`config.mk`:
```
export PLATFORM = asap7
export DESIGN_NAME = conv_out_fifo
export DESIGN_NICKNAME = d
export VERILOG_FILES = /design/src/rtl/conv_out_fifo.sv
export SDC_FILE = /design/constraint.sdc
export NUM_CORES = 1
export LEC_CHECK = 0
export BUFFER_PORTS_ARGS = -buffer_cell BUFx4_ASAP7_75t_R
export CORE_MARGIN = 1.2
export CORE_UTILIZATION = 61
export CORNER = BC
export CTS_CLUSTER_SIZE = 28
export DETAILED_ROUTE_END_ITERATION = 7
export PLACE_DENSITY = 0.88
export SYNTH_ARGS = -nofsm -noshare
export SYNTH_HDL_FRONTEND = slang
export SYNTH_SLANG_ARGS = --single-unit
```
`constraint.sdc`:
```
# times in ps, capacitances in fF
create_clock -name clock -period 320 [get_ports clock]
set_clock_uncertainty 20 [all_clocks]
set_input_delay 16 -clock clock [delete_from_list [all_inputs] [get_ports clock]]
set_output_delay 16 -clock clock [all_outputs]
set_load 1 [all_outputs]
```
`src/rtl/conv_out_fifo.sv`:
```
// conv_out_fifo: circular output buffer for convolution-layer results.
// The MAC array pushes through wr_en and the next stage pops through rd_en
// with a one-cycle registered read. Occupancy is kept in a separate level
// counter, so full and empty never depend on pointer comparison and the
// depth does not have to be a power of two. done flushes the buffer
// synchronously. Overflow and underflow are sticky until a flush or reset.
module conv_out_fifo #(
    parameter int IMAGE_PIXEL_WIDTH  = 8,
    parameter int KERNEL_PIXEL_WIDTH = 8,
    parameter int FIFO_DEPTH         = 9,
    parameter int AF_THRESH          = FIFO_DEPTH - 1,
    localparam int DW                = IMAGE_PIXEL_WIDTH + KERNEL_PIXEL_WIDTH,
    localparam int CW                = $clog2(FIFO_DEPTH + 1)
) (
    input  logic          clock,
    input  logic          rst_n,
    input  logic          done,
    input  logic          wr_en,
    input  logic [DW-1:0] wr_data,
    input  logic          rd_en,
    output logic [DW-1:0] rd_data,
    output logic          rd_valid,
    output logic          full,
    output logic          empty,
    output logic          almost_full,
    output logic [CW-1:0] level,
    output logic          full_pulse,
    output logic          overflow,
    output logic          underflow,
    output logic [15:0]   fill_count
);

    // Pointer width; a depth of 2 still needs one address bit.
    localparam int PW = (FIFO_DEPTH > 2) ? $clog2(FIFO_DEPTH) : 1;

    localparam logic [CW-1:0] LEVEL_FULL = CW'(FIFO_DEPTH);
    localparam logic [CW-1:0] LEVEL_AF   = CW'(AF_THRESH);
    localparam logic [PW-1:0] PTR_LAST   = PW'(FIFO_DEPTH - 1);

    // Storage, intentionally without reset so it maps onto block RAM.
    logic [DW-1:0] mem_q [FIFO_DEPTH];

    logic [PW-1:0] wptr_q, wptr_d;
    logic [PW-1:0] rptr_q, rptr_d;
    logic [CW-1:0] level_q, level_d;
    logic [DW-1:0] rd_data_q;
    logic          rd_valid_q;
    logic          full_d_q;
    logic          overflow_q, overflow_d;
    logic          underflow_q, underflow_d;
    logic [15:0]   fill_count_q, fill_count_d;

    logic          full_w;
    logic          empty_w;
    logic          full_pulse_w;
    logic          wr_accept;
    logic          rd_accept;

    // Status decoded purely from the level register (pre-edge state).
    assign full_w       = (level_q == LEVEL_FULL);
    assign empty_w      = (level_q == '0);
    assign full_pulse_w = full_w && !full_d_q;

    // A same-cycle pop never frees room for a push, nor does a push feed a pop;
    // both decisions look only at the registered level.
    assign wr_accept = wr_en && !full_w  && !done;
    assign rd_accept = rd_en && !empty_w && !done;

    // Next-state computation for pointers, level, sticky errors and counter.
    always_comb begin
        wptr_d       = wptr_q;
        rptr_d       = rptr_q;
        level_d      = level_q;
        overflow_d   = overflow_q;
        underflow_d  = underflow_q;
        fill_count_d = fill_count_q;

        if (done) begin
            wptr_d      = '0;
            rptr_d      = '0;
            level_d     = '0;
            overflow_d  = 1'b0;
            underflow_d = 1'b0;
        end else begin
            if (wr_accept) begin
                wptr_d = (wptr_q == PTR_LAST) ? '0 : wptr_q + 1'b1;
            end
            if (rd_accept) begin
                rptr_d = (rptr_q == PTR_LAST) ? '0 : rptr_q + 1'b1;
            end
            case ({wr_accept, rd_accept})
                2'b10:   level_d = level_q + 1'b1;
                2'b01:   level_d = level_q - 1'b1;
                default: level_d = level_q;
            endcase
            if (wr_en && full_w) begin
                overflow_d = 1'b1;
            end
            if (rd_en && empty_w) begin
                underflow_d = 1'b1;
            end
        end

        // Counts rises of full independently of flushes; saturates at the top.
        if (full_pulse_w && (fill_count_q != 16'hFFFF)) begin
            fill_count_d = fill_count_q + 16'd1;
        end
    end

    // Memory write port.
    always_ff @(posedge clock) begin
        if (wr_accept) begin
            mem_q[wptr_q] <= wr_data;
        end
    end

    // Control state and registered read port, cleared asynchronously.
    always_ff @(posedge clock or negedge rst_n) begin
        if (!rst_n) begin
            wptr_q       <= '0;
            rptr_q       <= '0;
            level_q      <= '0;
            rd_data_q    <= '0;
            rd_valid_q   <= 1'b0;
            full_d_q     <= 1'b0;
            overflow_q   <= 1'b0;
            underflow_q  <= 1'b0;
            fill_count_q <= '0;
        end else begin
            wptr_q       <= wptr_d;
            rptr_q       <= rptr_d;
            level_q      <= level_d;
            full_d_q     <= full_w;
            overflow_q   <= overflow_d;
            underflow_q  <= underflow_d;
            fill_count_q <= fill_count_d;
            rd_valid_q   <= rd_accept;
            if (rd_accept) begin
                rd_data_q <= mem_q[rptr_q];
            end
        end
    end

    assign rd_data     = rd_data_q;
    assign rd_valid    = rd_valid_q;
    assign full        = full_w;
    assign empty       = empty_w;
    assign almost_full = (level_q >= LEVEL_AF);
    assign level       = level_q;
    assign full_pulse  = full_pulse_w;
    assign overflow    = overflow_q;
    assign underflow   = underflow_q;
    assign fill_count  = fill_count_q;

endmodule

```
## Yosys cells after proc, flatten, opt, wreduce, memory -nomap -nowiden

Memories as Yosys holds them, arrays and structs flattened. A register that Yosys moved wholly into a read port is not among the register bits.
Index checks and enable logic that the tools add are counted.

- Register bits after elaboration: 32
- Bits in writable memories: 144
- Memories: 1
- Output and inout bits: 43
- Bits of input ports: 21
- Logic and storage cells: 54

Memory list:

| memory | depth | width | rd ports | clocked after memory_dff | write ports | line | text |
|---|---|---|---|---|---|---|---|
| mem_q | 9 | 16 | 1 | 1 | 1 | 41 | `logic [DW-1:0] mem_q [FIFO_DEPTH];` |

- Multiplexer cells: 14
- Reduce and logical (&&, ||, !) cells: 19
- Eq/ne operators: 6
- $add $sub $neg: 5
- $lt $le $gt $ge: 1

Operators with widths:

| operator | count |
|---|---|
| 2-to-1 mux 4 bit | 7 |
| adder 16 x 1 -> 16 bit, second input constant | 1 |
| != test 16 bit, second input constant | 1 |
| adder 4 x 1 -> 4 bit, second input constant | 3 |
| == test 4 bit, second input constant | 3 |
| logical AND 1 bit | 8 |
| one-hot mux 4 bit (2 select lines) | 1 |
| nonzero test 2 bit | 4 |
| 2-to-1 mux 1 bit | 6 |
| logical NOT 1 bit | 5 |
| >= comparator 4 bit, second input constant | 1 |
| logical NOT 4 bit | 1 |
| subtractor 4 x 1 -> 4 bit, second input constant | 1 |
| nonzero test 3 bit | 1 |
| == test 2 x 1 -> 1 bit, second input constant | 1 |
| == test 2 bit, second input constant | 1 |

## Logic depth before layout (Yosys ltp)

Gate-level depths: netlist of run 1.

- Word-level depth: 7
- Depth in mapped cells: 9
- Depth with buffers taken out: 7

## Least setup slack after synthesis of run 1

Ideal clock, no wire load.

- Kind: reg-to-reg
- Start point: register level_q[2] (netlist: level[2])
- End point: register level_q[1] (netlist: level[1])
- Cell stages (with the launch flop): 9
- Data arrival time: 224.2 ps
- Path slack: 70.3 ps
- Cell sequence: DFFASRHQNx1 AND4x1 BUFx3 NOR2x1 AND3x1 FAx1 NOR2x1 OA211x2 AO21x1

- Cells in the longest elaborated chain, start to end: 7
- Elaborated cells on any way between the ends: 13
- Those cells by class: eq/ne: 3; mux: 2; reduce/logical: 8

RTL lines:

| item | line | text |
|---|---|---|
| start, declared | 45 | `logic [CW-1:0] level_q, level_d;` |
| start signal, assigned | 132 | `level_q <= level_d;` |
| logical NOT 4 bit * | 61 | `assign empty_w = (level_q == '0);` |
| named net empty | 24 | `output logic empty,` |
| logical NOT 1 bit * | 67 | `assign rd_accept = rd_en && !empty_w && !done;` |
| logical AND 1 bit * (2 in series) | 67 |  |
| == test 2 x 1 -> 1 bit or == test 2 bit (tied branches) | 91 | `case ({wr_accept, rd_accept})` |
| one-hot mux 4 bit (2 select lines) | 91 |  |
| 2-to-1 mux 4 bit | 78 | `if (done) begin` |

The timed path passes the listed nets; every way through them passes the cells marked *.
A chain may end at the register's enable or synchronous reset.

## Final worst setup path of run 1

- Start point: register level_q[2] (netlist: level[2])
- End point: memory mem_q[3][15] (netlist bit)

- Cells in the longest elaborated chain, start to end: 6

RTL lines:

| item | line | text |
|---|---|---|
| == test 4 bit | 60 | `assign full_w = (level_q == LEVEL_FULL);` |
| logical NOT 1 bit | 66 | `assign wr_accept = wr_en && !full_w && !done;` |
| logical AND 1 bit (2 in series) | 66 |  |
| 2-to-1 mux 1 bit | 112 | `if (wr_accept) begin` |
| 2-to-1 mux 1 bit (implied by the code) | 113 | `mem_q[wptr_q] <= wr_data;` |
| end, declared | 41 |  |

No other way between the ends.

==> results.cfg, run 1 <==
[layout]
antenna_cells = 0
fin_util = 0.716
layout-drive-gt1-share = 0.276
syn_to_final_growth_pct = 14.3
instances_no_fill = 1259
final_nets = 1162
finalInstanceArea_um2 = 149

[clock_tree]
clk_pin_slew_ps = 14
cts_tree = done
cts_buffers = 17
cts_setup_buffers = 0
hold_buffers = 94
cts_sinks = 192
clock_latency_ps = 64
cts_root_buffer = BUFx4
clk_path_buf_depth = 2
htreeDepth = 4
cts_resized = 0

[floorplan]
dieArea_um2 = 290
die_h_um = 17.0
rows = 53
start_util = 0.627
die_w_um = 17.0
coreArea_um2 = 209
boundaryPins = 64

[timing]
rsz0062_at_grt = no
max_freq_mhz = 3620
setup_tns_ps = 0
maxSlewViolCount = 0
hold_viol_final = 3
setup_violations = 0
finalCritPeriodShare = 0.863
fin_hold_ws_ps = -2.72
slew_headroom = 0.505
min_period_ps = 276
worstMarginPinSlew_ps = 158

[synthesis]
synth_cells = 979
synth_seq_area_share = 0.460
ys_warn_count = 1
ys_ff_latch = 192
synth_area_per_cell_um2 = 0.134
synth_area_um2 = 131
synth_cell_types = 39

[placement]
place_congestion = 0.545
dp.cells = 1132
port_buffers = 63
hpwl_um = 1620
dpl_cell_area_um2 = 137

[power]
peakVddDrop_v = 0.00667
cellPowerDensity_nw_per_um2 = 18500
totalPowerFinal_mw = 2.77
cellLeakagePower_nw = 88.9

[drt]
detail_route.wirelength_um = 2460
drc = 0
dr.first_iter.drc_count = 198
drt.antenna.violating_nets = 0
dr.pass1.iters = 4
avgViaCountPerCell = 7.14
vias = 8988
avgRoutedWirePerCell_um = 1.96

[setup_path]
cp-endpoint = mem_q[3][15]$_DFFE_PP_
r2r_slack_ps = 44
worstSetupStartpointType = flop
arrival_ps = 316
ff2ff_path_depth = 6
critPathRequiredTime_ps = 360
crit_slowest_cell = AND4x2
crit_chain = NAND2x2 > OA211x2 > AND4x2 > NOR2x1 > AO21x1 > BUFx2
cp_max_fo = 32
cp-startpoint = level[2]$_DFFE_PN0P_
r2r_end = mem_q[3][15]$_DFFE_PP_
rr_startpoint = level[2]$_DFFE_PN0P_
critPathCaptureType = flop
critPathKind = flop to flop
max_stage_delay_ps = 74

[global_routing]
grt_max_degree = 68
grt_pass1_vias = 8122
grt_pass1_wl_um = 3970
overflow = 0
track_usage = 0.105

[run_status]
status = complete, but fails checks
violations = hold timing

[flow_run]
maxCapViolCount = 0

[hold_path]
hp-class = primary input to asynchronous set/reset pin
[worst max-delay path: cells and delay by family, from the launching register on]
family | cells | cell delay (ps)
simple gates | 3 | 113
flops | 1 | 61
compound gates | 2 | 56
buf+inv | 1 | 14
[registers in the layout, summed over array words and instances, names as in the netlist, 4 cells and up]
signal,flops
level,4
mem_q,144
rptr_q,4
rd_data,16
wptr_q,4
fill_count,16
[worst min-delay path by stage]
stage | from | endpoint | slack (ps) | depth (start not counted)
floorplan | rst_n | fill_count[0]$_DFFE_PN0P_ | -21 | 0
global placement | rst_n | fill_count[4]$_DFFE_PN0P_ | 14 | 1
detailed placement | rst_n | fill_count[3]$_DFFE_PN0P_ | 14 | 1
CTS | wr_data[2] | mem_q[0][2]$_DFFE_PP_ | 0.009 | 5
global route | done | wptr_q[3]$_DFFE_PN0P_ | 3 | 6
finish | rst_n | fill_count[3]$_DFFE_PN0P_ | -3 | 4
[logic make-up (layout without fill, tap and decap cells)]
logic type                 after synthesis  count (layout)  share of synthesized area
adders and majority gates                1               1                    0.00156
buffers and inverters                  184             311                     0.0880
AOI/OAI and AO/OA                      241             241                      0.188
and+or+nand+nor                        350             350                      0.249
DFF                                    192             192                      0.460
other                                    1              48                   0.000335
xor gates and xnor gates                10              10                     0.0127
[layout make-up]
| class | count | area (µm²) |
|---|---|---|
| clock buffers | 22 | 4.32 |
| multi-input cells | 602 | 59.0 |
| inverters | 105 | 4.67 |
| flip-flops and latches | 192 | 60.2 |
| fillers | 949 | 59.2 |
| tie cells | 48 | 2.10 |
| repair buffers | 174 | 15.0 |
| well taps | 106 | 3.09 |
| clock inverters | 10 | 1.12 |
[routing by layer]
metal / vias up / routed length, µm / GRT usage
M7: - / 0 / 0
M6: 0 / 4 / 0
M5: 4 / 37 / 0.0217
M4: 51 / 341 / 0.0258
M3: 595 / 1180 / 0.209
M2: 4817 / 900 / 0.257
M1: 3521 / - / -
[where the power goes]
| group | switching (mW) | internal, mW | leakage [nW] |
|---|---|---|---|
| sequential | 0.126 | 1.10 | 24.6 |
| clock | 0.349 | 0.396 | 4.79 |
| combinational | 0.367 | 0.423 | 59.6 |
| total | 0.842 | 1.92 | 88.9 |
[cells in the final DEF (no fill, tap or decap), types with 5 or more instances in the layout]
cell,synthesis,final
AND2x2,11,11
AND3x1,21,21
AND5x2,5,5
AO21x1,142,142
AO221x1,16,16
AO33x2,16,16
BUFx10,0,16
BUFx2,49,96
BUFx3,18,12
BUFx4,0,64
DFFASRHQNx1,48,48
DFFHQNx1,144,144
INVx1,101,101
INVx3,1,5
NAND2x1,118,118
NOR2x1,136,136
OA211x2,38,38
OA21x2,21,21
OR3x1,22,22
OR4x1,9,9
OR5x1,9,9
TIEHIx1,1,48
XNOR2x2,5,5
[synthesized netlist by cell type]
library cell / number / area, µm²
DFFHQNx1: 144 / 42.0
AO21x1: 142 / 12.4
NOR2x1: 136 / 11.9
NAND2x1: 118 / 10.3
INVx1: 101 / 4.42
BUFx2: 49 / 3.57
DFFASRHQNx1: 48 / 18.2
OA211x2: 38 / 4.43
OR3x1: 22 / 1.92
AND3x1: 21 / 1.84
OA21x2: 21 / 2.14
BUFx3: 18 / 1.57
AO221x1: 16 / 2.33
AO33x2: 16 / 2.33
AND2x2: 11 / 0.962
BUFx6f: 10 / 1.46
OR4x1: 9 / 0.919
OR5x1: 9 / 1.05
AND5x2: 5 / 1.46
XNOR2x2: 5 / 0.802
AND4x1: 4 / 0.408
OR2x2: 4 / 0.350
XNOR2x1: 4 / 0.700
AND5x1: 3 / 0.350
AOI21x1: 3 / 0.350
INVx2: 3 / 0.175
OAI21x1: 3 / 0.350
AND4x2: 2 / 0.233
AO32x1: 2 / 0.233
BUFx4f: 2 / 0.233
OR3x2: 2 / 0.204
FAx1: 1 / 0.204
INVx3: 1 / 0.0729
NAND2x2: 1 / 0.146
NOR3x1: 1 / 0.160
OR2x6: 1 / 0.175
OR3x4: 1 / 0.131
TIEHIx1: 1 / 0.0437
XOR2x2: 1 / 0.160
[through the flow]
stage / setup slack, ps / hold slack [ps]
floorplan: 70.3 / -20.9
global placement: 61.1 / 13.7
detailed placement: 57.9 / 14.3
CTS: 47.9 / 0.00941
global route: 37.6 / 2.55
finish: 44.0 / -2.72
(Power assumes the default switching activity.)
==> run 2: changes to the inputs <==
Settings changed: CORE_ASPECT_RATIO from default to 0.6.
==> run 2 against run 1 <==
  * The run still ends with hold timing unresolved
  * Fmax shrank 0.72%
  * Die area grew 0.79%
  * Flip-flop and latch count is the same
  * Critical path depth is the same
  * Critical path type unchanged
  * Critical endpoint is now mem_q[2][6]$_DFFE_PP_
  * Highest routed layer is now M5
==> results.cfg, run 2 (synthesis results as in run 1) <==
[placement]
dp.cells = 1104
hpwl_um = 1690
port_buffers = 63
place_congestion = 0.562
dpl_cell_area_um2 = 136

[layout]
finalInstanceArea_um2 = 149
layout-drive-gt1-share = 0.273
layout_common_cells = 144 x DFFHQNx1, 142 x AO21x1, 136 x NOR2x1
instances_no_fill = 1231
antenna_cells = 0
syn_to_final_growth_pct = 13.7
final_nets = 1158
layout_commonest_cell = DFFHQNx1
largest_register = mem_q
largest_register_ffs = 144

[setup_path]
worstSetupStartpointType = flop
critPathCaptureType = flop
max_stage_delay_ps = 70
crit_chain = NAND2x2 > OA211x2 > AND5x2 > NOR2x1 > AO21x1 > BUFx2
cp_top_family = simple AND/OR/NAND/NOR gates
critPathKind = flop to flop
arrival_ps = 318
critPathRequiredTime_ps = 360
crit_slowest_cell = AND5x2
path_buf_inv = 1
cp_max_fo = 32

[global_routing]
grt_pass1_wl_um = 4030
grt_pass1_vias = 7893
grt_max_degree = 68
overflow = 0
track_usage = 0.105

[clock_tree]
clk_pin_slew_ps = 13
cts_root_buffer = BUFx4
cts_resized = 0
clock_latency_ps = 64
cts_sinks = 192
htreeDepth = 4
cts_buffers = 17
cts_tree = done
clk_path_buf_depth = 2

[drt]
drc = 0
detail_route.wirelength_um = 2520
avgViaCountPerCell = 7.32
drt.antenna.violating_nets = 0
dr.pass1.iters = 4
dr.first_iter.drc_count = 345
avgRoutedWirePerCell_um = 2.05
vias = 9008

[power]
cellLeakagePower_nw = 88.5
cellPowerDensity_nw_per_um2 = 18800
p_sw_mw = 0.845
internal_power_mw = 1.94
p_clk_frac = 0.272
pwr-share-comb = 0.287
power_frac_seq = 0.441
totalPowerFinal_mw = 2.79
netSwitchingFraction = 0.303
peakVddDrop_v = 0.00629

[timing]
setup_violations = 0
fin_hold_ws_ps = -1.45
hold_viol_final = 1
max_freq_mhz = 3600
slew_headroom = 0.495
rsz0062_at_grt = no
min_period_ps = 278
setup_tns_ps = 0
finalCritPeriodShare = 0.869
worstMarginPinSlew_ps = 162
maxSlewViolCount = 0

[floorplan]
coreArea_um2 = 209
boundaryPins = 64
die_w_um = 21.3
start_util = 0.627
dieArea_um2 = 293
die_h_um = 13.7
rows = 41

[run_status]
status = complete, but fails checks
violations = hold timing

[flow_run]
maxCapViolCount = 0

[hold_path]
hp-class = primary input to asynchronous set/reset pin
run 2: power by group through the flow:
stage               logic [mW]  registers [mW]  clock network (mW)
CTS                      0.796            1.23               0.761
global route             0.840            1.24               0.785
global placement         0.741            1.25                   0
detailed placement       0.751            1.25                   0
floorplan                0.607            1.24                   0
finish                   0.800            1.23               0.760
run 2: per-stage QoR:
stage | util | hold slack [ps] | setup WS (ps)
floorplan | - | -20.9 | 70.3
global placement | 0.653 | 14.1 | 63.7
detailed placement | 0.653 | 14.2 | 57.5
CTS | 0.712 | 1.96 | 48.4
global route | 0.712 | 2.76 | 36.4
finish | 0.712 | -1.45 | 42.0
run 2: path summary, 6_finish.rpt:
kind	from	slack, ps	end	depth (start not counted)
worst min-delay path	rst_n	-1	fill_count[7]$_DFFE_PN0P_	4
min in group clock	wr_en	6	overflow$_DFFE_PN0P_	6
worst max register to register	level[2]$_DFFE_PN0P_	42	mem_q[2][6]$_DFFE_PP_	6
worst min register to register	fill_count[15]$_DFFE_PN0P_	20	fill_count[15]$_DFFE_PN0P_	1
worst max-delay path	level[2]$_DFFE_PN0P_	42	mem_q[2][6]$_DFFE_PP_	6
max in group asynchronous	rst_n	240	wptr_q[2]$_DFFE_PN0P_	4
run 2: final cells by class:
| type | count | area [µm²] |
|---|---|---|
| clock buffers | 23 | 4.56 |
| repair buffers | 170 | 14.8 |
| inverters | 105 | 4.67 |
| multi-input cells | 602 | 59.0 |
| fillers | 977 | 60.0 |
| clock inverters | 9 | 0.991 |
| flip-flops and latches | 192 | 60.2 |
| well taps | 82 | 2.39 |
| tie cells | 48 | 2.10 |
run 2: layer usage:
metal | wire, µm | part of all wire | up-vias | global-route usage
M7 | 0 | 0 | - | 0
M6 | 0 | 0 | 0 | 0
M5 | 34 | 0.013 | 0 | 0.0173
M4 | 455 | 0.18 | 56 | 0.0357
M3 | 1030 | 0.41 | 762 | 0.174
M2 | 1000 | 0.40 | 4679 | 0.295
M1 | - | - | 3511 | -
run 2: repair_timing:
action | in CTS | in global routing
endpoints found under the hold margin | 207 | 0
setup buffers | 0 | 0
hold buffers | 95 | 0
endpoints found under the setup margin | 0 | 0
run 2: worst register-to-register path, stage delays in order, from the launching register on:
cell and delay, ps:
DFFASRHQNx1 62, NAND2x2 24, OA211x2 38, AND5x2 71
NOR2x1 28, AO21x1 18, BUFx2 14
==> run 3: changes to the inputs <==
Settings changed: HOLD_SLACK_MARGIN from default to 2.0.
==> run 3 against run 2 <==
  * The flow now finishes without violations
  * Final area increased by 0.20%
  * Highest routed layer unchanged
  * Via count increased by 0.27%
  * Clock power about the same
  * Flip-flop and latch count unchanged
  * Fmax decreased by 0.10%
  * Largest cell class unchanged
==> results.cfg, run 3 (synthesis results as in run 1) <==
[setup_path]
crit_slowest_cell = AND5x2
crit_chain = NAND2x2 > OA211x2 > AND5x2 > NOR2x1 > AO21x1 > BUFx2
critPathRequiredTime_ps = 359
max_stage_delay_ps = 70
worstSetupStartpointType = flop
critPathCaptureType = flop
arrival_ps = 318
cp_max_fo = 32
path_buf_inv = 1
cp_top_family = simple AND/OR/NAND/NOR gates
critPathKind = flop to flop

[clock_tree]
cts_buffers = 17
cts_sinks = 192
cts_setup_buffers = 0
hold_buffers = 99
clk_path_buf_depth = 2
cts_tree = done
clk_pin_slew_ps = 13
cts_root_buffer = BUFx4
htreeDepth = 4
cts_resized = 0
clock_latency_ps = 64

[timing]
min_period_ps = 278
finalCritPeriodShare = 0.870
fin_hold_ws_ps = 9.44
worst_slack_ps = 41.7
maxSlewViolCount = 0
worstMarginPinSlew_ps = 164
setup_violations = 0
setup_tns_ps = 0
max_freq_mhz = 3590
hold_viol_final = 0
slew_headroom = 0.486
rsz0062_at_grt = no

[placement]
dpl_cell_area_um2 = 136
dp_slack_ps = 57.5
hpwl_um = 1690
place_congestion = 0.562
dp.cells = 1104
port_buffers = 63

[drt]
drc = 0
avgRoutedWirePerCell_um = 2.05
dr.first_iter.drc_count = 298
detail_route.wirelength_um = 2540
avgViaCountPerCell = 7.31
vias = 9032
dr.pass1.iters = 4
drt.antenna.violating_nets = 0

[global_routing]
overflow = 0
grt_max_degree = 68
track_usage = 0.106
grt_pass1_vias = 7919
grt_pass1_wl_um = 4040

[run_status]
status = completed

[power]
cellPowerDensity_nw_per_um2 = 18700
cellLeakagePower_nw = 88.7
peakVddDrop_v = 0.00630
totalPowerFinal_mw = 2.79

[layout]
antenna_cells = 0
fill_cells = 972
multiInputGateArea_um2 = 59.0
finalInstanceArea_um2 = 149
seqCellArea_um2 = 60.2
fin_util = 0.714
final_nets = 1162
largest_register_ffs = 144
instances_no_fill = 1235
syn_to_final_growth_pct = 13.9
layout_commonest_cell = DFFHQNx1
largest_register = mem_q
layout-drive-gt1-share = 0.276
layout_common_cells = 144 x DFFHQNx1, 142 x AO21x1, 136 x NOR2x1

[floorplan]
coreArea_um2 = 209
boundaryPins = 64
rows = 41
dieArea_um2 = 293
die_h_um = 13.7
die_w_um = 21.3
start_util = 0.627

[hold_path]
hp-class = primary input to flop

[flow_run]
maxCapViolCount = 0
## run 3: worst reg2reg max path: stages, from the launching register on
cell and delay, ps:
DFFASRHQNx1 62, NAND2x2 23, OA211x2 38, AND5x2 71, NOR2x1 29, AO21x1 18, BUFx2 14
## run 3: metal layers
metal / part of all wire / up-vias / routed length (µm) / track usage
M1: - / 3519 / - / -
M2: 0.40 / 4708 / 1010 / 0.294
M3: 0.41 / 753 / 1040 / 0.176
M4: 0.18 / 52 / 451 / 0.0358
M5: 0.013 / 0 / 33 / 0.0170
M6: 0 / 0 / 0 / 0
M7: 0 / - / 0 / 0
## run 3: path summary, 6_finish.rpt
path	end	cells past startpoint	slack (ps)	start
worst max-delay path	mem_q[2][6]$_DFFE_PP_	6	42	level[2]$_DFFE_PN0P_
worst min-delay path	rd_valid$_DFF_PN0_	5	9	done
worst max register to register	mem_q[2][6]$_DFFE_PP_	6	42	level[2]$_DFFE_PN0P_
worst min register to register	fill_count[15]$_DFFE_PN0P_	1	20	fill_count[15]$_DFFE_PN0P_
max in group asynchronous	wptr_q[2]$_DFFE_PN0P_	5	227	rst_n
min in group asynchronous	fill_count[7]$_DFFE_PN0P_	5	10	rst_n
## run 3: final cells by class
cell class | count | area share
multi-input combinational | 602 | 0.396
clock buffer | 23 | 0.0306
inverter | 105 | 0.0313
timing repair buffer | 174 | 0.101
tap | 82 | 0.0161
tie | 48 | 0.0141
sequential | 192 | 0.404
clock inverter | 9 | 0.00666
## run 3: where the power goes
group	internal (mW)	leakage (nW)	switching [mW]	total, mW
registers	1.10	24.6	0.125	1.23
logic	0.428	59.2	0.374	0.802
clock network	0.414	4.90	0.346	0.759
total	1.95	88.7	0.844	2.79
